===== src/rtl/hazard_unit_pkg.sv =====
// Shared types and constants for the decode-stage hazard/forwarding unit.
package hazard_unit_pkg;

    localparam int ADDR_WIDTH = 4;

    // r15 is the PC; it is never tracked in the scoreboard and never forwarded.
    localparam logic [ADDR_WIDTH-1:0] PC_ADDR = 4'd15;

    typedef enum logic [1:0] {
        FWD_NONE = 2'd0,
        FWD_MEM  = 2'd1,
        FWD_WB   = 2'd2
    } fwd_sel_t;

    typedef struct packed {
        logic                  valid;
        logic [ADDR_WIDTH-1:0] dest;
        logic                  is_load;
    } tracker_entry_t;

    // True when a used, non-PC source reads the destination held by a live entry.
    function automatic logic entry_hit(input tracker_entry_t entry,
                                       input logic [ADDR_WIDTH-1:0] src,
                                       input logic use_src);
        return use_src && entry.valid && (entry.dest == src) && (src != PC_ADDR);
    endfunction

endpackage


===== src/rtl/hazard_unit_fwd_match.sv =====
// Per-source comparison of one decode source against the EX and MEM entries.
module fwd_match
    import hazard_unit_pkg::*;
(
    input  logic [ADDR_WIDTH-1:0] src_addr,
    input  logic                  use_src,
    input  tracker_entry_t        ex_entry,
    input  tracker_entry_t        mem_entry,
    output fwd_sel_t              fwd_sel,
    output logic                  ex_load_hit
);

    logic ex_hit;
    logic mem_hit;

    // A load in MEM is already forwardable from WB next cycle, so its load flag
    // plays no part in the match.
    logic mem_is_load_unused;
    assign mem_is_load_unused = mem_entry.is_load;

    // EX entry is the younger producer, so it wins over MEM.
    always_comb begin
        ex_hit      = entry_hit(ex_entry, src_addr, use_src);
        mem_hit     = entry_hit(mem_entry, src_addr, use_src);
        fwd_sel     = FWD_NONE;
        ex_load_hit = ex_hit && ex_entry.is_load;
        if (ex_hit) begin
            fwd_sel = FWD_MEM;
        end else if (mem_hit) begin
            fwd_sel = FWD_WB;
        end
    end

endmodule


===== src/rtl/hazard_unit.sv =====
// Scoreboard hazard unit: load-use stall/bubble and registered EX forwarding selects.
module hazard_unit
    import hazard_unit_pkg::*;
(
    input  logic                  clk_i,
    input  logic                  reset_n_i,
    input  logic                  id_valid_i,
    input  logic [ADDR_WIDTH-1:0] id_reg_addr_1_i,
    input  logic [ADDR_WIDTH-1:0] id_reg_addr_2_i,
    input  logic [ADDR_WIDTH-1:0] id_reg_dest_addr_i,
    input  logic                  id_uses_src1_i,
    input  logic                  id_uses_src2_i,
    input  logic                  id_writes_dest_i,
    input  logic                  id_is_load_i,
    input  logic                  flush_i,
    input  logic                  mem_stall_i,
    output logic                  stall_o,
    output logic                  bubble_o,
    output fwd_sel_t              fwd_sel_1_o,
    output fwd_sel_t              fwd_sel_2_o
);

    tracker_entry_t ex_q;
    tracker_entry_t mem_q;
    tracker_entry_t push;
    fwd_sel_t       sel_1;
    fwd_sel_t       sel_2;
    fwd_sel_t       fwd_sel_1_q;
    fwd_sel_t       fwd_sel_2_q;
    logic           ex_load_hit_1;
    logic           ex_load_hit_2;
    logic           load_use;

    fwd_match u_match_1 (
        .src_addr    (id_reg_addr_1_i),
        .use_src     (id_uses_src1_i),
        .ex_entry    (ex_q),
        .mem_entry   (mem_q),
        .fwd_sel     (sel_1),
        .ex_load_hit (ex_load_hit_1)
    );

    fwd_match u_match_2 (
        .src_addr    (id_reg_addr_2_i),
        .use_src     (id_uses_src2_i),
        .ex_entry    (ex_q),
        .mem_entry   (mem_q),
        .fwd_sel     (sel_2),
        .ex_load_hit (ex_load_hit_2)
    );

    assign load_use = id_valid_i && !flush_i && (ex_load_hit_1 || ex_load_hit_2);
    assign stall_o  = load_use || mem_stall_i;
    assign bubble_o = load_use && !mem_stall_i;

    // Entry entering EX; a stalled or flushed decode instruction leaves a hole.
    always_comb begin
        push.valid   = id_valid_i && id_writes_dest_i && (id_reg_dest_addr_i != PC_ADDR)
                       && !flush_i && !load_use;
        push.dest    = id_reg_dest_addr_i;
        push.is_load = id_is_load_i;
    end

    // Advance the tracker and register the selects unless memory freezes the pipe.
    always_ff @(posedge clk_i) begin
        if (!reset_n_i) begin
            ex_q        <= '0;
            mem_q       <= '0;
            fwd_sel_1_q <= FWD_NONE;
            fwd_sel_2_q <= FWD_NONE;
        end else if (!mem_stall_i) begin
            ex_q  <= push;
            mem_q <= ex_q;
            if (id_valid_i && !flush_i && !load_use) begin
                fwd_sel_1_q <= sel_1;
                fwd_sel_2_q <= sel_2;
            end else begin
                fwd_sel_1_q <= FWD_NONE;
                fwd_sel_2_q <= FWD_NONE;
            end
        end
    end

    assign fwd_sel_1_o = fwd_sel_1_q;
    assign fwd_sel_2_o = fwd_sel_2_q;

endmodule

===== config.mk =====
export PLATFORM = ihp-sg13g2
export DESIGN_NAME = hazard_unit
export DESIGN_NICKNAME = d
export VERILOG_FILES = /design/src/rtl/hazard_unit_pkg.sv /design/src/rtl/hazard_unit_fwd_match.sv /design/src/rtl/hazard_unit.sv
export SDC_FILE = /design/constraint.sdc
export NUM_CORES = 1
export LEC_CHECK = 0
export BUFFER_PORTS_ARGS = -buffer_cell sg13g2_buf_2
export CAP_MARGIN = 20
export CORE_ASPECT_RATIO = 0.8
export CORE_MARGIN = 25
export CORE_UTILIZATION = 26
export CTS_BUF_LIST = sg13g2_buf_16
export DETAILED_ROUTE_END_ITERATION = 8
export HOLD_SLACK_MARGIN = 0.05
export PLACE_DENSITY = 0.53
export SLEW_MARGIN = 40
export SYNTH_ARGS = -nofsm -noshare
export SYNTH_HDL_FRONTEND = slang
export SYNTH_SLANG_ARGS = --single-unit
export TNS_END_PERCENT = 100

===== constraint.sdc =====
create_clock -name clk_i -period 1.4 [get_ports clk_i]
set_input_delay 0.07 -clock clk_i [delete_from_list [all_inputs] [get_ports clk_i]]
set_output_delay 0.07 -clock clk_i [all_outputs]
set_load 0.02 [all_outputs]

===== ihp-sg13g2_excerpts/config.mk =====
# Excerpt of ihp-sg13g2/config.mk
# A value set with ?= is a default, which the design's own settings replace.
export DONT_USE_CELLS += \
sg13g2_lgcp_1 \
sg13g2_sighold \
sg13g2_slgcp_1 \
sg13g2_dfrbp_2
export MIN_ROUTING_LAYER    ?= Metal2
export MAX_ROUTING_LAYER    ?= Metal5

===== ihp-sg13g2_excerpts/tech.lef =====
# Excerpt of ihp-sg13g2/lef/sg13g2_tech.lef
LAYER Metal1
  TYPE ROUTING ;
  DIRECTION HORIZONTAL ;
  PITCH 0.42 ;
  WIDTH 0.16 ;
END Metal1
LAYER Metal2
  TYPE ROUTING ;
  DIRECTION VERTICAL ;
  PITCH 0.48 ;
  WIDTH 0.20 ;
END Metal2
LAYER Metal3
  TYPE ROUTING ;
  DIRECTION HORIZONTAL ;
  PITCH 0.42 ;
  WIDTH 0.20 ;
END Metal3
LAYER Metal4
  TYPE ROUTING ;
  DIRECTION VERTICAL ;
  PITCH 0.48 ;
  WIDTH 0.20 ;
END Metal4
LAYER Metal5
  TYPE ROUTING ;
  DIRECTION HORIZONTAL ;
  PITCH 0.42 ;
  WIDTH 0.20 ;
END Metal5
# Excerpt of ihp-sg13g2/lef/sg13g2_stdcell.lef
SITE CoreSite
  CLASS CORE ;
  SIZE 0.48 BY 3.78 ;
END CoreSite

===== ihp-sg13g2_excerpts/setRC.tcl =====
# Excerpt of ihp-sg13g2/setRC.tcl
# kohm/um and pF/um, for estimates until the routed wires are extracted.
set_layer_rc -layer Metal2 -resistance 2.53519E-03 -capacitance 1.69121E-04
set_layer_rc -layer Metal3 -resistance 1.54329E-03 -capacitance 1.82832E-04
set_layer_rc -layer Metal4 -resistance 6.31424E-04 -capacitance 1.66454E-04
set_layer_rc -layer Metal5 -resistance 6.84051E-04 -capacitance 8.57431E-05
set_wire_rc -signal -resistance 2.07259E-03 -capacitance 1.73072E-04
set_wire_rc -clock -resistance 2.48603E-03 -capacitance 1.44812E-04

===== ihp-sg13g2_excerpts/cells.lib =====
/* Excerpt of the cell library that the flow read, with its values unchanged. It holds, for a
   selection of cell families, the type with the most instances after synthesis (run 1). Some cells
   of the worst setup path after layout (run 1) are included. Delay tables are given for some arcs
   of that path, cut to the rows and columns near its slews and loads. Of an arc's conditions, only
   those that set its delay on the path are kept. The other tables are samples, cut to their first
   index points. Everything else is left out. */
/* ihp-sg13g2/lib/sg13g2_stdcell_typ_1p20V_25C.lib */
library (sg13g2_stdcell_typ_1p20V_25C) {
  delay_model : table_lookup;
  capacitive_load_unit (1,pf);
  leakage_power_unit : "1pW";
  time_unit : "1ns";
  voltage_unit : "1V";
  nom_temperature : 25;
  nom_voltage : 1.2;
  operating_conditions (sg13g2_stdcell_typ_1p20V_25C) {
    process : 1;
    temperature : 25;
    voltage : 1.2;
  }
  lu_table_template (TIMING_DELAY_7x7ds1) {
    variable_1 : input_net_transition;
    variable_2 : total_output_net_capacitance;
  }
  power_lut_template (passive_POWER_7x1ds1) {
    variable_1 : input_transition_time;
  }
  cell (sg13g2_and2_1) {
    area : 9.072;
    cell_leakage_power : 137.61;
    pin (X) {
      direction : "output";
      function : "(A*B)";
    }
    pin (A) {
      direction : "input";
      capacitance : 0.00254256;
    }
    pin (B) {
      direction : "input";
      capacitance : 0.00253612;
    }
  }
  cell (sg13g2_dfrbpq_1) {
    area : 48.9888;
    cell_leakage_power : 510.516;
    pin (Q) {
      direction : "output";
      function : "IQ";
      timing () {
        related_pin : "CLK";
        timing_sense : non_unate;
        timing_type : rising_edge;
        cell_rise (TIMING_DELAY_7x7ds1) {
          index_1 ("0.0186, 0.0966");
          index_2 ("0.0234, 0.039");
          values ( \
            "0.221556, 0.264872", \
            "0.259702, 0.303134" \
          );
        }
      }
    }
    pin (CLK) {
      direction : "input";
      capacitance : 0.00276968;
      internal_power () {
        rise_power (passive_POWER_7x1ds1) {
          index_1 ("0.0186, 0.0966");
          values ( \
            "0.0110468, 0.0106605" \
          );
        }
      }
    }
    pin (D) {
      direction : "input";
      capacitance : 0.00141962;
    }
    pin (RESET_B) {
      direction : "input";
      capacitance : 0.00508666;
    }
    ff (IQ,IQN) {
      clear : "RESET_B'";
      clocked_on : "CLK";
      next_state : "D";
    }
  }
  cell (sg13g2_mux2_1) {
    area : 18.144;
    cell_leakage_power : 246.339;
    pin (X) {
      direction : "output";
      function : "(!S*A0)+(S*A1)";
    }
    pin (A0) {
      direction : "input";
      capacitance : 0.00278055;
    }
    pin (A1) {
      direction : "input";
      capacitance : 0.00288461;
    }
    pin (S) {
      direction : "input";
      capacitance : 0.00505031;
    }
  }
  cell (sg13g2_nand4_1) {
    area : 10.8864;
    pin (Y) {
      direction : "output";
      function : "!(A*B*C*D)";
      timing () {
        related_pin : "D";
        timing_sense : negative_unate;
        timing_type : combinational;
        cell_fall (TIMING_DELAY_7x7ds1) {
          index_1 ("0.0966, 0.174");
          index_2 ("0.001, 0.0234");
          values ( \
            "0.108794, 0.289985", \
            "0.1265, 0.313436" \
          );
        }
      }
    }
    pin (A) {
      direction : "input";
      capacitance : 0.00287103;
    }
    pin (B) {
      direction : "input";
      capacitance : 0.00301034;
    }
    pin (C) {
      direction : "input";
      capacitance : 0.00302907;
    }
    pin (D) {
      direction : "input";
      capacitance : 0.00299934;
    }
  }
  cell (sg13g2_or2_1) {
    area : 9.072;
    pin (X) {
      direction : "output";
      function : "(A+B)";
      timing () {
        related_pin : "B";
        timing_sense : positive_unate;
        timing_type : combinational;
        cell_fall (TIMING_DELAY_7x7ds1) {
          index_1 ("0.0966, 0.174");
          index_2 ("0.001, 0.0234");
          values ( \
            "0.117977, 0.183621", \
            "0.140645, 0.207804" \
          );
        }
      }
    }
    pin (A) {
      direction : "input";
      capacitance : 0.00246875;
    }
    pin (B) {
      direction : "input";
      capacitance : 0.00229712;
    }
  }
  cell (sg13g2_xnor2_1) {
    area : 14.5152;
    cell_leakage_power : 194.767;
    pin (Y) {
      direction : "output";
      function : "!(A^B)";
      timing () {
        related_pin : "A";
        timing_sense : positive_unate;
        timing_type : combinational;
        when : "B";
        cell_rise (TIMING_DELAY_7x7ds1) {
          index_1 ("0.0966, 0.174");
          index_2 ("0.001, 0.0234");
          values ( \
            "0.10391, 0.172873", \
            "0.125105, 0.195179" \
          );
        }
      }
    }
    pin (A) {
      direction : "input";
      capacitance : 0.00562179;
    }
    pin (B) {
      direction : "input";
      capacitance : 0.00508831;
    }
  }
}

## Use of the excerpt's cells after synthesis (run 1)

Cells by type:

| library cell | number | total area (µm²) |
|---|---|---|
| dfrbpq_1 | 15 | 734.8 |
| and2_1 | 13 | 117.9 |
| xnor2_1 | 12 | 174.2 |
| mux2_1 | 10 | 181.4 |
| nand4_1 | 7 | 76.2 |
| or2_1 | 2 | 18.1 |
| other types (18) | 40 | 429.9 |
| all cells | 99 | 1732.7 |

## Worst setup path after layout (run 1), arc by arc

Loads are pin plus wire capacitance. Wire resistance can move a delay away from a plain table lookup.

| start of the path | value |
|---|---|
| path kind | register -> output |
| clock arrival at the launching flip-flop | 0.1315 ns |

Arc by arc:

| library cell | arc | edges | input wire delay (ns) | input slew (ns) | load (pF) | arc delay (ns) | arrival at the output (ns) |
|---|---|---|---|---|---|---|---|
| dfrbpq_1 | CLK -> Q | rise -> rise | 0.0000 | 0.0190 | 0.0260 | 0.2289 | 0.3604 |
| xnor2_1 | A -> Y | rise -> rise | 0.0003 | 0.1115 | 0.0080 | 0.1297 | 0.4904 |
| nand4_1 | D -> Y | rise -> fall | 0.0000 | 0.0989 | 0.0073 | 0.1601 | 0.6506 |
| or2_1 | B -> X | fall -> fall | 0.0000 | 0.1218 | 0.0102 | 0.1524 | 0.8030 |
| a21oi_2 | A2 -> Y | fall -> rise | 0.0000 | 0.0492 | 0.0158 | 0.1061 | 0.9091 |
| a21o_1 | A2 -> X | rise -> rise | 0.0003 | 0.0930 | 0.0038 | 0.1252 | 1.0346 |
| buf_2 | A -> X | rise -> rise | 0.0000 | 0.0316 | 0.0241 | 0.0976 | 1.1322 |

| at the end point | value |
|---|---|
| arrival | 1.1326 ns |
| required time | 1.3300 ns |
| path slack | 0.1974 ns |

==> results.toml, run 1 <==
[status]
outcome = "finished clean"

[floorplan]
dieArea_um2 = 17400
fp.dieH_um = 123
initial_core_util_pct = 28.1
row_count = 18
coreArea_um2 = 6170
io_pins = 27
tap_cells = 0
dieWidth_um = 141

[detailed_routing]
detail_route.wl_per_cell_um = 25.3
via_per_inst = 5.42
drtIter0Drc = 47
drc = 0
drt-total-wl_um = 3660
antenna_left = 0
num_vias = 786
first_pass_iters = 2

[yosys]
synth_cells = 99
synth_area_leaders = "dfrbpq_1 (42%), mux2_1 (10%), xnor2_1 (10%)"
netlist.area_leader.share_pct = 42.4
synth_common_cells = "dfrbpq_1 (15), and2_1 (13), xnor2_1 (12)"
synthFlopType = "dfrbpq_1"
synth-seq-cells = 15
ys_types = 24
netlist_area_um2 = 1730
yosysMostFrequentCell = "dfrbpq_1"
seq_area_frac_synth_pct = 42.4
yosys_warnings = 1
yosysTopAreaCell = "dfrbpq_1"
syn-mean-instance-area_um2 = 17.5

[placed_design]
placed_cell_area_um2 = 2020
dp.cells = 139
finalWeightedCongestion = 0.526
numPortBuffers = 26
preCtsSetupSlack_ps = 344
hpwl_um = 3150

[finish]
fill_cells = 414
area_growth_pct = 30.3
final_area_um2 = 2260
final_util_pct = 36.6
diodes = 0
drive_above_1_share_pct = 23.4
fin_cells = 145
nNetsFinal = 167

[setup_path]
reg2reg_depth = 5
reg2reg_slack_ps = 420
path_class = "flip-flop to primary output"
cp-end-kind = "primary output"
timing.rr.start = "ex_q[1]"
crit_arrival_ps = 1130
rr_endpoint = "ex_q[5]"
crit_path_start = "ex_q[1]"
worstSetupStartpointType = "flip-flop"
path_max_fanout = 4
critical_path_required_ps = 1330

[clocking]
cts_resized = 0
post-cts-setup-buffer-count = 0
h-tree-depth = 2
cts_root_buffer = "buf_16"
clk_pin_slew_ps = 20
clk_latency_ps = 130
clock-sinks = 15
cts_tree = "done"
hold_buffers = 0
clockBufferDepth = 2
cts_made_buffers = 5

[flow_run]
maxCapViolCount = 0

[grt]
grt_pass1_wl_um = 5970
antenna_found_initial = 0
grt_overflow = 0
track_usage_pct = 3.21
grt_pass1_vias = 924
grt_max_degree = 9

[min_path]
min_from = "id_writes_dest_i"
hold_path_depth = 3
hold_path_end = "ex_q[5]"
hold_class = "input port to flip-flop"

[sta]
finalCritPeriodShare_pct = 85.9
period_needed_ps = 1200
layout_setup_ws_ps = 197
relSlewSlack_pct = 92.6
setup_viol = 0
tightest_slew_ps = 185
max_freq_ghz = 0.832
fin_skew_ps = 1.13
drv_fanout = 0
holdWs_ps = 120
drv_slew = 0
setup_tns_ps = 0
hold_violations = 0
rsz0062_at_grt = "no"

[power_and_ir_drop]
power_mw = 1.38
vdd_drop_max_mv = 4.34
leakage_nw = 254
power_density_nw_per_um2 = 612
[report_power, final]
part	switching [mW]	total [mW]	internal [mW]
clock	0.156	0.676	0.520
combinational	0.0454	0.0988	0.0534
sequential	0.00981	0.607	0.597
total	0.211	1.38	1.17
[per-layer routing]
| metal | wire length [um] | part of all wire, % | track usage [%] | vias to the layer above |
|---|---|---|---|---|
| Metal4 | 31 | 0.85 | 0 | 0 |
| Metal5 | 0 | 0 | 0 | - |
| Metal2 | 1560 | 43 | 6.18 | 352 |
| Metal1 | - | - | - | 430 |
| Metal3 | 2070 | 56 | 6.57 | 4 |
[area by class of cell]
class,count,area [um^2],area share (%)
multi-input cells,78,911,40.4
flip-flops and latches,15,735,32.6
clock inverters,1,5.44,0.241
inverters,1,5.44,0.241
repair buffers,30,265,11.7
clock buffers,5,227,10.0
tie cells,15,109,4.82
[cell families (layout without fill, tap and decap cells)]
family,after synthesis,after routing,share of synthesized area [%]
flip-flops,15,15,42.4
XOR/XNOR,15,15,12.6
AND/OR/NAND/NOR,45,45,24.6
buffers and inverters,5,37,4.61
other,1,15,0.419
multiplexers,10,10,10.5
AO/OA/AOI/OAI,8,8,4.92
[worst max path at each step]
stage / slack (ps) / to / depth (start not counted)
2_1_floorplan: 490 / stall_o / 5
3_3_place_gp: 350 / stall_o / 6
3_5_place_dp: 340 / stall_o / 6
4_1_cts: 190 / stall_o / 6
5_1_grt: 70 / stall_o / 6
6_report: 200 / stall_o / 6
[critical path: stages, from the launching register on]
cell	delay [ps]
dfrbpq_1	230
xnor2_1	130
nand4_1	160
or2_1	150
a21oi_2	110
a21o_1	130
buf_2	100
[registers in the layout, indices dropped and copies added (netlist names)]
| register | flops |
|---|---|
| fwd_sel_1_o | 2 |
| mem_q | 5 |
| ex_q | 6 |
| fwd_sel_2_o | 2 |
[cell usage in the layout (no fill, tap or decap), drive strengths merged, types with 4 or more instances in the layout]
master  Yosys  final
tiehi       1     15
nor2        4      4
nand4       7      7
nand2       6      6
and2       13     13
xnor2      12     12
mux2       10     10
nand3       5      5
o21ai       4      4
buf         4     35
dfrbpq     15     15
nor2b       4      4
No activity file was read; power rests on OpenSTA's default activity.
==> run 2: changes to the inputs <==
--- a/config.mk
+++ b/config.mk
@@ -5,6 +5,7 @@
 export SDC_FILE = /design/constraint.sdc
 export NUM_CORES = 1
 export LEC_CHECK = 0
+export ABC_AREA = 1
 export BUFFER_PORTS_ARGS = -buffer_cell sg13g2_buf_2
 export CAP_MARGIN = 20
 export CORE_ASPECT_RATIO = 0.8
==> run 2 against run 1 <==
Power grew 1.9%. Cell area up 1.8%. Clock skew increased by 1.8 ps. Flip-flop and latch count is the same. First-iteration DRC count is 32% higher. Combinational power is 6% higher. Non-clock buffer count increased by 1. Largest power group unchanged.
==> results.toml, run 2 <==
[clocking]
hold_buffers = 0
clockBufferDepth = 2
clk_pin_slew_ps = 20
clock-sinks = 15
clk_latency_ps = 130
cts_tree = "done"
cts_root_buffer = "buf_16"
cts_made_buffers = 5
cts_resized = 0
h-tree-depth = 2
post-cts-setup-buffer-count = 0

[setup_path]
crit_chain = "inv_4, nand2_1, nand2_2, nor2_2, nand3_1, nand2_2, nand3_1, nor2_1, buf_2"
timing.rr.start = "ex_q[1]"
rr_endpoint = "fwd_sel_1_o[0]"
slowest_stage = "dfrbpq_1"
critical_path_required_ps = 1330
reg2reg_depth = 8
path_max_fanout = 4
cp-end-kind = "primary output"
path_delay_family = "simple AND/OR/NAND/NOR gates"
cp_slowest_stage_delay_ps = 220
path_class = "flip-flop to primary output"
reg2reg_slack_ps = 450
crit_arrival_ps = 1040
worstSetupStartpointType = "flip-flop"
path_buf_inv = 2

[finish]
reg_top3 = "ex_q: 6 flops, mem_q: 5 flops"
fill_cells = 420
final_util_pct = 37.2
final_cell_mix = "buf_2 (26), nand2_1 (16)"
largest-register = "ex_q"
area_growth_pct = 32.3
diodes = 0
drive_above_1_share_pct = 22.2
largest_reg_flops = 6
nNetsFinal = 193
final_common_cell = "buf_2"

[floorplan]
coreArea_um2 = 6170
fp.dieH_um = 123
tap_cells = 0
dieWidth_um = 141
dieArea_um2 = 17400
row_count = 18
io_pins = 27
initial_core_util_pct = 28.1

[power_and_ir_drop]
power_density_nw_per_um2 = 613
leakage_nw = 251
clkPwrFrac_pct = 48.8
power_switching_uw = 235
internal_power_mw = 1.17
switching_share_pct = 16.7
combPwrFrac_pct = 7.5
p_seq_share_pct = 43.7
vdd_drop_max_mv = 3.75

[yosys]
synthFlopType = "dfrbpq_1"
syn-mean-instance-area_um2 = 14.0
synth_cells = 124
netlist_area_um2 = 1740
synth_common_cells = "nand2_1 (16), a21oi_1 (15), dfrbpq_1 (15), nor2_1 (15), nand3_1 (11)"
seq_area_frac_synth_pct = 42.3
ys_types = 20
synth-seq-cells = 15
yosys_warnings = 1
yosysMostFrequentCell = "nand2_1"
synth_area_leaders = "dfrbpq_1 (42%), xor2_1 (8.4%), a21oi_1 (7.8%)"
yosysTopAreaCell = "dfrbpq_1"
netlist.area_leader.share_pct = 42.3

[detailed_routing]
metal3WireLength_um = 1730
detail_route.wl_per_cell_um = 21.9
first_pass_iters = 4
drt-total-wl_um = 3750
drtIter0Drc = 62
num_vias = 846
wl_metal2_um = 1990
drc = 0
via_per_inst = 4.95
antenna_left = 0
wl_metal4_um = 34

[grt]
grt_overflow = 0
grt_pass1_vias = 946
antenna_found_initial = 0
grt_pass1_wl_um = 5950
grt_max_degree = 9
track_usage_pct = 3.20

[sta]
setup_viol = 0
max_freq_ghz = 0.901
setup_tns_ps = 0
drv_fanout = 0
fin_skew_ps = 2.90
relSlewSlack_pct = 93.2
holdWs_ps = 121
hold_violations = 0
tightest_slew_ps = 170
rsz0062_at_grt = "no"
period_needed_ps = 1110
finalCritPeriodShare_pct = 79.2
drv_slew = 0

[placed_design]
finalWeightedCongestion = 0.488
numPortBuffers = 26
hpwl_um = 3150

[min_path]
hold_path_depth = 3
min_from = "reset_n_i"
hold_path_end = "ex_q[2]"
hold_class = "input port to flip-flop"

[status]
outcome = "finished clean"

[flow_run]
maxCapViolCount = 0
## run 2: logic make-up (layout without fill, tap and decap cells)
| family | after synthesis | in the layout | share of synthesized area, % |
|---|---|---|---|
| other | 1 | 15 | 0.418 |
| XOR/XNOR | 14 | 14 | 11.7 |
| AO/OA/AOI/OAI | 25 | 25 | 13.1 |
| AND/OR/NAND/NOR | 53 | 53 | 25.5 |
| buffers and inverters | 16 | 49 | 7.00 |
| flip-flops | 15 | 15 | 42.3 |
## run 2: worst max-delay path by stage
stage / cells past startpoint / startpoint / to
2_1_floorplan: 8 / ex_q[1] / bubble_o
3_3_place_gp: 7 / ex_q[4] / bubble_o
3_5_place_dp: 9 / ex_q[1] / bubble_o
4_1_cts: 9 / ex_q[1] / bubble_o
5_1_grt: 9 / ex_q[1] / bubble_o
6_report: 9 / ex_q[1] / bubble_o
## run 2: through the flow
step / total power, mW / cell area, um^2 / std cells / setup slack, ps
final: 1.41 / 2300 / 171 / 291
after global routing: 1.46 / 2300 / 171 / 173
after CTS: 1.42 / 2300 / 171 / 279
after detailed placement: 0.724 / 2060 / 165 / 435
after global placement: 0.722 / 2060 / 165 / 437
after floorplan: 0.682 / 1840 / 138 / 520
## run 2: power groups by stage
stage                     Combinational, mW  Sequential, mW  Clock (mW)
after floorplan                      0.0662           0.616           0
after global routing                  0.120           0.618       0.720
after detailed placement              0.105           0.620           0
after global placement                0.103           0.619           0
final                                 0.105           0.616       0.687
after CTS                             0.105           0.616       0.697
## run 2: cell type report
cell class	instances	area, um^2	area share (%)
clock buffer	5	227	9.87
clock inverter	1	5.44	0.237
inverter	12	76.2	3.32
multi-input combinational	92	873	38.0
sequential	15	735	32.0
tie	15	109	4.74
timing repair buffer	31	272	11.8
## run 2: worst register-to-register path, delay by kind of cell (launching register included)
family / cells / stage delay (ps)
compound gates: 1 / 90
buf+inv: 2 / 120
flops: 1 / 220
simple gates: 5 / 400
## run 2: metal layers
metal   vias up  global-route usage (%)  share of wire, %
Metal1      493                       -                 -
Metal3        6                    5.22                46
Metal2      347                    7.73                53
Metal5        -                       0                 0
Metal4        0                   0.103              0.91
==> run 3: changes to the inputs <==
--- a/config.mk
+++ b/config.mk
@@ -14,7 +14,7 @@
 export CTS_BUF_LIST = sg13g2_buf_16
 export DETAILED_ROUTE_END_ITERATION = 8
 export HOLD_SLACK_MARGIN = 0.05
-export PLACE_DENSITY = 0.53
+export PLACE_DENSITY = 0.55
 export SLEW_MARGIN = 40
 export SYNTH_ARGS = -nofsm -noshare
 export SYNTH_HDL_FRONTEND = slang
==> constraint.sdc (replaced) <==
create_clock -name clk_i -period 1 [get_ports clk_i]
set_input_delay 0.05 -clock clk_i [delete_from_list [all_inputs] [get_ports clk_i]]
set_output_delay 0.05 -clock clk_i [all_outputs]
set_load 0.02 [all_outputs]
==> run 3 against run 2 <==
The flow now finishes with violations (negative setup slack). Worst hold slack worse by 6.3 ps. Power up 40%. Critical path type unchanged. Highest routed layer unchanged. Critical path depth stayed put. Utilization is 1.4 points higher.
==> results.toml, run 3 (synthesis gave the netlist of run 2 again) <==
[setup_path]
slowest_stage = "dfrbpq_2"
path_buf_inv = 2
path_delay_family = "simple AND/OR/NAND/NOR gates"
crit_chain = "inv_4, nand2_2, nand2_2, nor2_2, nand3_1, nand2_2, nand3_1, nor2_1, buf_2"
cp_slowest_stage_delay_ps = 200
path_class = "flip-flop to primary output"
critical_path_required_ps = 950
crit_path_frequent_cell = "nand2_2"
worstSetupStartpointType = "flip-flop"
crit_arrival_ps = 1010
path_max_fanout = 4
cp-end-kind = "primary output"

[power_and_ir_drop]
combPwrFrac_pct = 7.8
vdd_drop_max_mv = 5.88
internal_power_mw = 1.65
leakage_nw = 246
p_seq_share_pct = 43.8
power_switching_uw = 330
clkPwrFrac_pct = 48.4
switching_share_pct = 16.7
power_density_nw_per_um2 = 830

[clocking]
clk_latency_ps = 130
clockBufferDepth = 2
cts_root_buffer = "buf_16"
h-tree-depth = 2
cts_tree = "done"
cts_made_buffers = 5
hold_buffers = 0
clk_pin_slew_ps = 20
clock-sinks = 15

[placed_design]
preCtsSetupSlack_ps = 48.5
placed_cell_area_um2 = 2060
finalWeightedCongestion = 0.490
numPortBuffers = 26
hpwl_um = 3160
dp.cells = 165

[sta]
layout_setup_ws_ps = -56.2
fin_skew_ps = 3.03
hold_violations = 0
finalCritPeriodShare_pct = 106
rsz0062_at_grt = "yes"
period_needed_ps = 1060
setup_viol = 4
max_freq_ghz = 0.947
drv_slew = 0
relSlewSlack_pct = 92.8
tightest_slew_ps = 181
setup_tns_ps = -155
drv_fanout = 0

[finish]
reg_top3 = "ex_q: 6 flops, mem_q: 5 flops"
largest-register = "ex_q"
fin_cells = 176
final_area_um2 = 2380
drive_above_1_share_pct = 30.1
area_growth_pct = 37.1
fill_cells = 415
final_common_cell = "buf_2"
diodes = 0
largest_reg_flops = 6
final_cell_mix = "buf_2 (28), tiehi (15), a21oi_1 (14)"
nNetsFinal = 198

[grt]
grt_max_degree = 9
grt_pass1_wl_um = 6110
grt_overflow = 0
antenna_found_initial = 0
grt_pass1_vias = 989
track_usage_pct = 3.33

[detailed_routing]
detail_route.wl_per_cell_um = 22.5
drtIter0Drc = 44
num_vias = 916
via_per_inst = 5.20
drc = 0
first_pass_iters = 4
antenna_left = 0
drt-total-wl_um = 3960

[floorplan]
dieWidth_um = 141
row_count = 18
io_pins = 27
tap_cells = 0
initial_core_util_pct = 28.1
dieArea_um2 = 17400
fp.dieH_um = 123
coreArea_um2 = 6170

[flow_run]
maxCapViolCount = 0

[status]
failed_checks = "negative setup slack"
outcome = "finished with violations"

[min_path]
hold_class = "input port to flip-flop"
run 3: area by class of cell:
class,count,area [um^2],area share (%)
Timing Repair Buffer,36,312,13.1
Multi-Input combinational cell,92,904,38.0
Clock buffer,5,227,9.53
Tie cell,15,109,4.57
Clock inverter,1,5.44,0.229
Sequential cell,15,742,31.2
Inverter,12,81.6,3.43
run 3: timing repair:
item,4_1_cts,5_1_grt
setup buffers,3,3
gates resized for setup,8,8
gates cloned,0,0
setup endpoints to repair,2,5
pin swaps,4,6
run 3: worst min-delay path: stages:
cell     delay, ps
buf_2           90
o21ai_1         40
a21oi_1         30
run 3: final timing paths:
path | slack, ps | end | cells past startpoint | startpoint
worst max-delay path | -60 | bubble_o | 9 | ex_q[1]
worst min-delay path | 110 | mem_q[5] | 3 | reset_n_i
worst max register to register | -40 | fwd_sel_1_o[0] | 10 | ex_q[1]
worst min register to register | 300 | fwd_sel_2_o[0] | 2 | fwd_sel_2_o[0]
run 3: per-stage QoR:
stage | hold WS (ps) | power (mW) | utilization [%]
6_report | 114 | 1.98 | 38.6
5_1_grt | 116 | 2.04 | 38.6
4_1_cts | 106 | 1.99 | 37.9
3_5_place_dp | 253 | 1.01 | 33.5
3_3_place_gp | 254 | 1.01 | 33.5
2_1_floorplan | 176 | 0.955 | -
run 3: power by group through the flow:
| stage | Combinational [mW] | Sequential (mW) | Clock, mW |
|---|---|---|---|
| after floorplan | 0.0927 | 0.863 | 0 |
| after global placement | 0.147 | 0.866 | 0 |
| after detailed placement | 0.147 | 0.866 | 0 |
| after CTS | 0.150 | 0.865 | 0.972 |
| after global routing | 0.176 | 0.867 | 1.00 |
| final | 0.155 | 0.865 | 0.957 |
run 3: metal layers:
layer / wire length [um] / global-route usage (%) / vias to the layer above
Metal1: - / - / 503
Metal2: 1910 / 7.24 / 399
Metal3: 1980 / 6.08 / 14
Metal4: 66 / 0.103 / 0
Metal5: 0 / 0 / -
